[src/rtl/channel_tx.sv]
// Flit-channel transmitter: copies packets from an upstream buffer into a two-slot
// ping-pong store and replays them on a 4-phase req/ack channel.
//   state   | meaning
//   F_IDLE  | waiting for sw_req with a free write slot
//   F_COPY  | grant high, one flit copied per cycle
//   F_REL   | copy done, waiting for sw_req to drop
//   S_IDLE  | waiting for a full read slot
//   S_REQ   | ch_req high, waiting for ch_ack
//   S_ACKLO | ch_req low, waiting for ch_ack to drop
module channel_tx #(
  parameter int FLITS     = 8,
  parameter int SIZE      = 8,
  parameter int ADDR_BITS = 3
) (
  input  logic                 clk,
  input  logic                 reset,
  input  logic                 sw_req,
  output logic                 sw_gnt,
  output logic [ADDR_BITS-1:0] buf_addr,
  input  logic [SIZE-1:0]      buf_data,
  output logic                 ch_req,
  output logic [SIZE-1:0]      ch_flit,
  input  logic                 ch_ack,
  output logic                 busy,
  output logic [15:0]          pkt_count,
  output logic                 proto_err
);

  localparam logic [ADDR_BITS-1:0] LAST = ADDR_BITS'(FLITS - 1);

  typedef enum logic [1:0] {F_IDLE, F_COPY, F_REL} fstate_e;
  typedef enum logic [1:0] {S_IDLE, S_REQ, S_ACKLO} sstate_e;

  fstate_e              f_q, f_d;
  sstate_e              s_q, s_d;
  logic [1:0]           full_q, full_d;
  logic                 wp_q, wp_d, rp_q, rp_d;
  logic                 gnt_q, gnt_d;
  logic [ADDR_BITS-1:0] addr_q, addr_d, idx_q, idx_d, idx_inc;
  logic                 req_q, req_d;
  logic [SIZE-1:0]      flit_q, flit_d;
  logic [15:0]          cnt_q, cnt_d;
  logic                 err_q, err_d;
  logic [SIZE-1:0]      slot_q [2][2**ADDR_BITS];
  logic                 fetch_start, copy_done, send_start, send_done, flit_next;

  assign fetch_start = (f_q == F_IDLE) && sw_req && !full_q[wp_q];
  assign copy_done   = (f_q == F_COPY) && (addr_q == LAST);
  assign send_start  = (s_q == S_IDLE) && full_q[rp_q];
  assign send_done   = (s_q == S_ACKLO) && !ch_ack && (idx_q == LAST);
  assign flit_next   = (s_q == S_ACKLO) && !ch_ack && (idx_q != LAST);
  assign idx_inc     = idx_q + ADDR_BITS'(1);

  always_ff @(posedge clk or negedge reset) begin
    if (!reset) begin
      f_q    <= F_IDLE;
      s_q    <= S_IDLE;
      full_q <= '0;
      wp_q   <= 1'b0;
      rp_q   <= 1'b0;
      gnt_q  <= 1'b0;
      addr_q <= '0;
      idx_q  <= '0;
      req_q  <= 1'b0;
      flit_q <= '0;
      cnt_q  <= '0;
      err_q  <= 1'b0;
    end else begin
      f_q    <= f_d;
      s_q    <= s_d;
      full_q <= full_d;
      wp_q   <= wp_d;
      rp_q   <= rp_d;
      gnt_q  <= gnt_d;
      addr_q <= addr_d;
      idx_q  <= idx_d;
      req_q  <= req_d;
      flit_q <= flit_d;
      cnt_q  <= cnt_d;
      err_q  <= err_d;
    end
  end

  // Slot contents need no reset; full_q qualifies them.
  always_ff @(posedge clk) begin
    if (f_q == F_COPY) slot_q[wp_q][addr_q] <= buf_data;
  end

  always_comb begin
    f_d = f_q;
    case (f_q)
      F_IDLE:  if (fetch_start) f_d = F_COPY;
      F_COPY:  if (copy_done) f_d = F_REL;
      F_REL:   if (!sw_req) f_d = F_IDLE;
      default: f_d = F_IDLE;
    endcase
  end

  always_comb begin
    s_d = s_q;
    case (s_q)
      S_IDLE:  if (send_start) s_d = S_REQ;
      S_REQ:   if (ch_ack) s_d = S_ACKLO;
      S_ACKLO: if (!ch_ack) s_d = (idx_q == LAST) ? S_IDLE : S_REQ;
      default: s_d = S_IDLE;
    endcase
  end

  always_comb begin
    gnt_d  = gnt_q;
    addr_d = addr_q;
    full_d = full_q;
    idx_d  = idx_q;
    req_d  = req_q;
    flit_d = flit_q;
    wp_d   = wp_q ^ copy_done;
    rp_d   = rp_q ^ send_done;
    cnt_d  = cnt_q + 16'(send_done);
    err_d  = err_q | ((s_q == S_IDLE) && ch_ack);
    if (fetch_start) begin
      gnt_d  = 1'b1;
      addr_d = '0;
    end else if (f_q == F_COPY) begin
      addr_d = copy_done ? '0 : addr_q + ADDR_BITS'(1);
      if (copy_done) gnt_d = 1'b0;
    end
    // Fetch and send never touch the same slot on one edge: wp targets an empty slot, rp a full one.
    if (copy_done) full_d[wp_q] = 1'b1;
    if (send_done) full_d[rp_q] = 1'b0;
    if (send_start) begin
      req_d  = 1'b1;
      idx_d  = '0;
      flit_d = slot_q[rp_q][0];
    end else if (flit_next) begin
      req_d  = 1'b1;
      idx_d  = idx_inc;
      flit_d = slot_q[rp_q][idx_inc];
    end else if ((s_q == S_REQ) && ch_ack) begin
      req_d = 1'b0;
    end
  end

  assign sw_gnt    = gnt_q;
  assign buf_addr  = addr_q;
  assign ch_req    = req_q;
  assign ch_flit   = flit_q;
  assign pkt_count = cnt_q;
  assign proto_err = err_q;
  assign busy      = (|full_q) || (f_q != F_IDLE) || (s_q != S_IDLE);

endmodule

[config.mk]
export PLATFORM = asap7
export DESIGN_NAME = channel_tx
export DESIGN_NICKNAME = d
export VERILOG_FILES = /design/src/rtl/channel_tx.sv
export SDC_FILE = /design/constraint.sdc
export NUM_CORES = 1
export LEC_CHECK = 0
export ABC_AREA = 1
export BUFFER_PORTS_ARGS = -buffer_cell BUFx2_ASAP7_75t_R
export CAP_MARGIN = 20
export CORE_MARGIN = 0.75
export CORE_UTILIZATION = 55
export CORNER = WC
export CTS_BUF_LIST = BUFx8_ASAP7_75t_R
export DETAILED_ROUTE_END_ITERATION = 6
export PLACE_DENSITY = 0.84
export SYNTH_ARGS = -nofsm -noshare
export SYNTH_HDL_FRONTEND = slang
export SYNTH_SLANG_ARGS = --single-unit
export TNS_END_PERCENT = 30
[constraint.sdc]
# times in ps, capacitances in fF
create_clock -name clk -period 385 [get_ports clk]
set_input_delay 19.25 -clock clk [delete_from_list [all_inputs] [get_ports clk]]
set_output_delay 19.25 -clock clk [all_outputs]
set_load 0.5 [all_outputs]
Word level (Yosys, flattened, before mapping)
Memory sizes are Yosys's and may differ from the RTL's.
Index checks and enable logic that the tools add are counted.
{ "totals": {"regBits": 41, "wordCells": 111, "in_bits": 12, "mem_count": 1, "ramBits": 128, "output_inout_bits": 31} }
{ "memory_table": {"columns": ["name", "words", "width", "rd", "rd_clocked_by_memory_dff", "wr", "line", "source"], "rows": [
  ["slot_q", 2, 64, 1, 0, 1, "44", "logic [SIZE-1:0] slot_q [2][2**ADDR_BITS];"]
]} }
{ "classes": {"addsub": 3, "n_eq_ne": 13, "reduce_logical": 28, "magnitude_cmp": 7, "mux": 39, "bitwise": 8} }
{ "ops": {"columns": ["operator", "n"], "rows": [
  ["$mux W64", 1],
  ["$mux W8", 5],
  ["$bmux W8 S3", 1],
  ["$demux W8 S3", 1],
  ["$add A16 B1 Y16", 1],
  ["$mux W2", 8],
  ["$mux W3", 5],
  ["$mux W1", 14],
  ["$logic_and A1 B1 Y1", 12],
  ["$ne A2 B2 Y1 const B", 6],
  ["$pmux W2 S3", 2],
  ["$reduce_bool A2 Y1", 5],
  ["$ge A4 B4 Y1 const B", 2],
  ["$not A3 Y4", 2],
  ["$add A3 B1 Y3 const B", 2],
  ["$eq A3 B3 Y1 const B", 2],
  ["$reduce_and A3 Y1", 2],
  ["$eq A2 B1 Y1 const B", 2],
  ["$eq A2 B2 Y1 const B", 2],
  ["$logic_not A2 Y1", 2],
  ["$lt A1 B2 Y1 const B", 2],
  ["$lt A4 B1 Y1 const B", 1],
  ["$ne A3 B3 Y1 const B", 1],
  ["$reduce_bool A3 Y1", 1],
  ["other kinds (11)", 16]
]} }

Longest topological paths before layout
Gate-level depths: netlist of run 1.
{ "logic_depth": {"ltp_word": 8, "depth_mapped": 9, "mapped_depth_nobuf": 7} }

Worst setup path after synthesis of run 1
OpenSTA, ideal clock, no wires.
{ "synth_timing": {"kind": "register -> register", "start": "register f_q[0]", "end": "memory slot_q[0][31] (netlist bit)", "n_path_buf": 1, "setup_ps": 28.3, "synth_period_minus_slack_ps": 401.8, "slack_ps": -16.8, "required_ps": 356.7, "path_stages_with_launch": 8, "arrival_ps": 373.5, "path_cell_list": "DFFASRHQNx1 INVx2 AND3x1 AND3x1 NAND2x2 BUFx6f NAND2x1 OA21x2"} }
{ "synth_between": {"elab_chain_len": 3} }
{ "synth_lines": {"columns": ["element", "line", "source"], "rows": [
  ["start, declared", "34", "fstate_e f_q, f_d;"],
  ["start signal, assigned", "56", "f_q <= F_IDLE;"],
  ["start signal, assigned", "69", "f_q <= f_d;"],
  ["$eq A2 B1 Y1", "86", "if (f_q == F_COPY) slot_q[wp_q][addr_q] <= buf_data;"],
  ["$mux W1", "86", null],
  ["$mux W64 (not written as such)", "86", null],
  ["end, declared", "44", null]
]} }
No other way between the ends.

Final worst setup path of run 1
{ "layout_timing": {"start": "register rp_q", "end": "register flit_q[5], in the netlist ch_flit[5]"} }
{ "layout_between": {"elab_chain_len": 6, "elab_cells_between_ends": 10, "classes_between": "mux: 7; reduce/logical: 2; memory: 1"} }
{ "layout_lines": {"columns": ["element", "line", "source"], "rows": [
  ["start, declared", "37", "logic wp_q, wp_d, rp_q, rp_d;"],
  ["start signal, assigned", "73", "rp_q <= rp_d;"],
  ["$mem_v2 Z2 W64", null, null],
  ["$bmux W8 S3", "137", "flit_d = slot_q[rp_q][idx_inc];"],
  ["$mux W8 (not written as such) (2 in a row)", "137", null],
  ["$mux W8", "134", "end else if (flit_next) begin"],
  ["$mux W8", "130", "if (send_start) begin"],
  ["end signal, assigned", "78", "flit_q <= flit_d;"],
  ["end, declared", "41", "logic [SIZE-1:0] flit_q, flit_d;"]
]} }
Several ways; a longest one is shown, not always the timed one. The select of a mux whose other input is x is not followed.
A chain may end at the register's enable or synchronous reset.

==> results of run 1 <==
timing repair:
item                                    4_1_cts  5_1_grt
gates resized for setup                      18       12
pin swaps                                    10       11
gates cloned                                  1        3
endpoints found under the setup margin       24       83
hold buffers                                 14        1
endpoints found under the hold margin        96        2
setup buffers                                 5       13
per-stage QoR:
step / setup slack (ps) / setup TNS, ps / total power, uW / std cells / utilization (%)
after global placement: -3.50 / -22.3 / 754 / 1211 / 60.5
final: -12.8 / -91.3 / 1060 / 1280 / 64.4
after CTS: -6.24 / -51.2 / 1050 / 1263 / 63.5
after global routing: -23.1 / -532 / 1090 / 1280 / 64.4
after detailed placement: -7.60 / -63.2 / 756 / 1211 / 60.5
after floorplan: -13.6 / -107 / 661 / 1046 / -
final cells by class:
class                           instances  area [um2]
Timing Repair Buffer                  136        12.3
Sequential cell                       169        52.9
Inverter                              129        5.86
Tie cell                               41        1.79
Fill cell                            1107        82.9
Clock inverter                         15        1.90
Tap cell                              112        3.27
Multi-Input combinational cell        661        68.8
Clock buffer                           17        2.97
cells in the final DEF, fill, tap and decap left out, drive strengths merged:
cell,instances
OA21,99
OR2,2
AOI22,3
DFFASRHQN,41
OR3,10
INV,141
OAI22,3
AND3,14
NAND3,5
AO32,1
AOI21,43
XOR2,14
OAI21,65
AND2,53
TIEHI,41
OR5,1
BUF,153
NOR2,82
NAND2,216
NOR3,24
AO21,24
DFFHQN,128
CKINVDC,3
AOI211,2
per-layer routing:
metal	up-vias	global-route usage (%)
M5	2	2.60
M6	0	0
M1	3413	-
M4	53	2.50
M7	-	0
M3	496	22.9
M2	4738	25.0
state kept, by name, indices dropped and copies added (netlist names), 2 cells and up:
signal	count
slot_q	128
pkt_count	16
ch_flit	8
buf_addr	3
idx_q	3
f_q	2
full_q	2
s_q	2
cell families (layout without fill, tap and decap cells):
family                    count (synthesis)  count (layout)  share of synthesized area (%)
AOI/OAI and AO/OA                       240             240                           20.0
xor gates and xnor gates                 14              14                           1.72
buffers and inverters                   178             297                           8.02
DFF                                     169             169                           40.4
other                                     1              41                         0.0334
and+or+nand+nor                         404             407                           29.9
power groups by stage:
stage	Clock (uW)	Combinational (uW)	Sequential, uW
2_1_floorplan	0	231	429
3_3_place_gp	0	326	428
3_5_place_dp	0	328	429
4_1_cts	291	340	416
5_1_grt	302	368	416
6_report	291	352	416
tightest hold or removal path: stages:
cell,delay (ps)
BUFx2,20
BUFx2,23
BUFx2,26
BUFx3,54
path summary, 6_finish.rpt:
path                               from       endpoint  slack (ps)  cells after the start
max                                rp_q     ch_flit[5]         -13                      8
min                               reset         sw_gnt           2                      4
max reg2reg                        rp_q     ch_flit[5]         -13                      8
min reg2reg                pkt_count[8]   pkt_count[8]          90                      1
max in group asynchronous         reset     ch_flit[2]         317                      4
min in group clk            buf_data[1]  slot_q[0][25]          18                      3
==> flow_metrics.py, run 1 <==
metrics = {
    "clocking": {
        "h-tree-depth": 4,
        "cts_sinks": 169,
        "clk_latency_ps": 95,
        "cts_tree": "built",
        "cts-buffers-inserted": 17,
        "ctsRootBufferMaster": "BUFx8",
        "cts.path.max_buffers": 2,
        "cts.clk_slew.worst_paths_ps": 27,
    },
    "synthesis": {
        "syn-mean-instance-area_um2": 0.130,
        "synth_area_leaders": "DFFHQNx1 (29%), NAND2x1 (13%), DFFASRHQNx1 (12%)",
        "yosysMostFrequentCell": "NAND2x1",
        "synth_top_flop_cell": "DFFHQNx1",
        "post_synth_num_cell_types": 34,
        "syn_area_um2": 131,
        "synth-seq-cells": 169,
        "netlist.area_leader.share_pct": 28.5,
        "netlist_top_cells_count": "NAND2x1 (197), DFFHQNx1 (128), INVx1 (119)",
        "netlist_instances": 1006,
        "synth.yosys.warnings": 1,
        "ys_seq_area_share_pct": 40.4,
        "synth_top_area_cell": "DFFHQNx1",
        "async_flop_share_pct": 24.3,
    },
    "timing": {
        "fmax_mhz": 2510,
        "worstMarginPinSlew_ps": 152,
        "rsz0062_at_grt": "yes",
        "max_slew_margin_pct": 52.4,
        "setup_viol_count_final": 13,
        "finalWorstSetupSlack_ps": -12.8,
        "min_period_over_period_pct": 103,
        "hold_violations": 0,
        "finClkSkew_ps": 8.69,
        "finalWorstPathRequiredPeriod_ps": 398,
        "slew_viol_final": 0,
        "hold_ws_ps": 2.42,
    },
    "layout": {
        "nets": 1167,
        "diodes": 0,
        "area_growth_pct": 14.4,
        "stdcell_area_um2": 150,
        "drive_gt1_share_pct": 32.8,
    },
    "route": {
        "drtPass1Iterations": 4,
        "drt_iter0_markers": 123,
        "wl_m3_um": 1300,
        "routed-wl-m4_um": 280,
        "wirelength_m2_um": 928,
        "top_layer_used": "M6",
        "via_per_inst": 6.80,
        "routed_wl_um": 2550,
        "ant_nets": 0,
        "vias": 8702,
        "drc": 0,
        "wl_per_cell_um": 2.00,
    },
    "pwr": {
        "worst_ir_drop_vdd_uv": 4320,
        "internal_power_uw": 683,
        "p_leak_uw": 2.05,
        "power.density_nw_per_um2": 7060,
        "switching_power_uw": 374,
        "power_frac_clock_pct": 27.5,
        "seq_power_share_pct": 39.3,
        "pwr-share-comb_pct": 33.3,
        "switching_share_pct": 35.3,
    },
    "critical_path": {
        "start_kind": "register",
        "crit_buf_inv": 3,
        "criticalPathCategory": "register to register",
        "slowest_delay_ps": 109,
        "crit_arrival_ps": 457,
        "endpoint_kind": "register",
        "path_max_fanout": 7,
        "crit_chain": "BUFx6f -> NOR2x2 -> OAI21x1 -> BUFx6f -> NAND2x2 -> INVx2 -> OAI21x1 -> AOI21x1",
        "worstPathRequired_ps": 445,
        "cp_slowest_cell": "DFFASRHQNx1",
        "cp_top_family": "buffers and inverters",
    },
    "placed_design": {
        "port_buffers": 42,
        "hpwl_um": 1820,
        "placedInstanceArea_um2": 141,
        "gp_congestion": 0.584,
    },
    "job": {
        "cap_viol_max_count": 0,
    },
    "global_routing": {
        "gr-usage-all-layers_pct": 10.9,
        "grt_max_degree": 31,
        "grt_pass1_vias": 7872,
        "grt-ovfl-total": 0,
        "grt_pass1_wl_um": 3930,
    },
    "hold_path": {
        "worstHoldPathType": "primary input to async pin",
    },
    "floorplanning": {
        "rows": 56,
        "start_util_pct": 56.3,
        "die_y_um": 16.9,
        "io_pins": 43,
        "core_area_um2": 233,
        "chipWidth_um": 16.9,
        "dieArea_um2": 287,
    },
    "status": {
        "status": "finished, violations left",
        "violations": "negative setup slack",
    },
}
Note: power is estimated with default switching activity, not from simulation.
==> run 2, diff against run 1 <==
Settings changed: CELL_PAD_IN_SITES_DETAIL_PLACEMENT set to 1, CELL_PAD_IN_SITES_GLOBAL_PLACEMENT set to 1, CORE_UTILIZATION 55 to 46, PLACE_DENSITY 0.84 to 0.87.
==> run 2 against run 1 <==
The run still ends with negative setup slack unresolved; worst setup slack worse by 4.0 ps; maximum frequency fell by 1.0%; critical endpoint is now ch_flit[2]; global-route usage fell by 0.82 points; highest routed layer is now M5.
==> flow_metrics.py, run 2 (synthesis results as in run 1) <==
metrics = {
    "clocking": {
        "ctsRootBufferMaster": "BUFx8",
        "cts_tree": "built",
        "h-tree-depth": 4,
        "clk_latency_ps": 97,
        "cts.clk_slew.worst_paths_ps": 28,
        "cts_sinks": 169,
        "cts.path.max_buffers": 2,
        "cts-buffers-inserted": 17,
    },
    "floorplanning": {
        "core_area_um2": 282,
        "die_y_um": 18.4,
        "dieArea_um2": 337,
        "chipWidth_um": 18.4,
        "io_pins": 43,
        "start_util_pct": 46.4,
        "rows": 62,
    },
    "pwr": {
        "worst_ir_drop_vdd_uv": 2570,
        "power_frac_clock_pct": 28.2,
        "internal_power_uw": 684,
        "power.density_nw_per_um2": 7050,
        "p_total_uw": 1070,
        "switching_share_pct": 36.1,
        "switching_power_uw": 387,
        "pwr-share-comb_pct": 33.0,
        "seq_power_share_pct": 38.8,
        "p_leak_uw": 2.11,
    },
    "timing": {
        "rsz0062_at_grt": "yes",
        "finalWorstPathRequiredPeriod_ps": 402,
        "finClkSkew_ps": 8.80,
        "slew_viol_final": 0,
        "min_period_over_period_pct": 104,
        "tns_ps": -223,
        "setup_viol_count_final": 47,
        "hold_violations": 0,
        "finalWorstSetupSlack_ps": -16.8,
        "fmax_mhz": 2490,
        "max_slew_margin_pct": 54.3,
        "worstMarginPinSlew_ps": 146,
    },
    "critical_path": {
        "start_kind": "register",
        "path_max_fanout": 4,
        "rrSetupSlack_ps": -17,
        "endpoint_kind": "register",
        "crit_arrival_ps": 465,
        "worstPathRequired_ps": 448,
        "criticalPathCategory": "register to register",
    },
    "layout": {
        "multi_input_area_um2": 69.1,
        "final_cell_mix": "NAND2x1 (192), DFFHQNx1 (128), INVx1 (117)",
        "fillerInstances": 1915,
        "regArea_um2": 52.9,
        "diodes": 0,
        "nets": 1181,
        "final_common_cell": "NAND2x1",
        "largest_reg_flops": 128,
        "final_util_pct": 54.0,
        "top_register": "slot_q",
        "drive_gt1_share_pct": 34.0,
        "area_growth_pct": 16.3,
    },
    "global_routing": {
        "grt_pass1_vias": 8455,
        "grt-ovfl-total": 0,
        "gr-usage-all-layers_pct": 10.1,
        "grt_max_degree": 22,
        "grt_pass1_wl_um": 4310,
    },
    "placed_design": {
        "gp_congestion": 0.559,
        "place_ws_ps": -40.5,
        "port_buffers": 42,
        "hpwl_um": 1980,
    },
    "route": {
        "vias": 8759,
        "drtPass1Iterations": 3,
        "routed_wl_um": 2810,
        "drc": 0,
        "via_per_inst": 6.71,
        "wl_per_cell_um": 2.15,
        "drt_iter0_markers": 140,
        "ant_nets": 0,
    },
    "status": {
        "violations": "negative setup slack",
        "status": "finished, violations left",
    },
    "hold_path": {
        "worstHoldPathType": "primary input to register",
    },
    "job": {
        "cap_viol_max_count": 0,
    },
}
run 2: cell count changes in the layout (fill, tap and decap cells not counted), sizes merged:
cell,delta
BUF,+15
NAND2,-1
run 2: power by group through the flow:
stage	registers (uW)	clock network, uW	logic [uW]
CTS	416	305	348
finish	416	303	354
detailed placement	429	0	331
floorplan	429	0	231
global placement	429	0	327
global route	416	317	371
run 2: final cells by class:
| class | count | area share (%) |
|---|---|---|
| timing repair buffer | 151 | 9.15 |
| clock inverter | 15 | 1.38 |
| tap | 124 | 2.38 |
| multi-input combinational | 660 | 45.4 |
| inverter | 129 | 3.86 |
| clock buffer | 17 | 1.95 |
| sequential | 169 | 34.7 |
| tie | 41 | 1.18 |
run 2: worst paths after layout:
kind / depth (start not counted) / to / from
worst max-delay path: 8 / ch_flit[2] / rp_q
worst min-delay path: 5 / f_q[1] / sw_req
worst max register to register: 8 / ch_flit[2] / rp_q
worst min register to register: 2 / slot_q[1][6] / slot_q[1][6]
max in group asynchronous: 5 / ch_flit[6] / reset
min in group asynchronous: 5 / proto_err / reset
run 2: layer usage:
metal	global-route usage [%]	routed length, um
M2	22.5	1080
M3	22.2	1500
M4	2.19	192
M5	1.82	37
M6	0	0
M7	0	0
run 2: worst max-delay path, cell delays in order, from the launching register on:
cell and delay, ps:
DFFASRHQNx1 115, BUFx3 51, NOR2x2 22, OAI21x1 32, BUFx6f 40, BUFx3 30, AO21x1 32, AND2x2 30
AOI21x1 16
run 2: stage by stage:
stage,hold slack (ps),instances,cell area (um2)
after detailed placement,53.0,1232,142
final,7.98,1306,152
after global routing,4.36,1306,152
after CTS,2.01,1286,149
after global placement,52.8,1232,142
after floorplan,-9.00,1046,133
run 2: repair_timing:
| item | in CTS | in global routing |
|---|---|---|
| gates cloned | 0 | 2 |
| pin swaps | 7 | 26 |
| hold buffers | 15 | 0 |
| hold endpoints to repair | 113 | 0 |
| resized for setup | 16 | 22 |
| endpoints found under the setup margin | 16 | 115 |
| setup buffers | 7 | 18 |
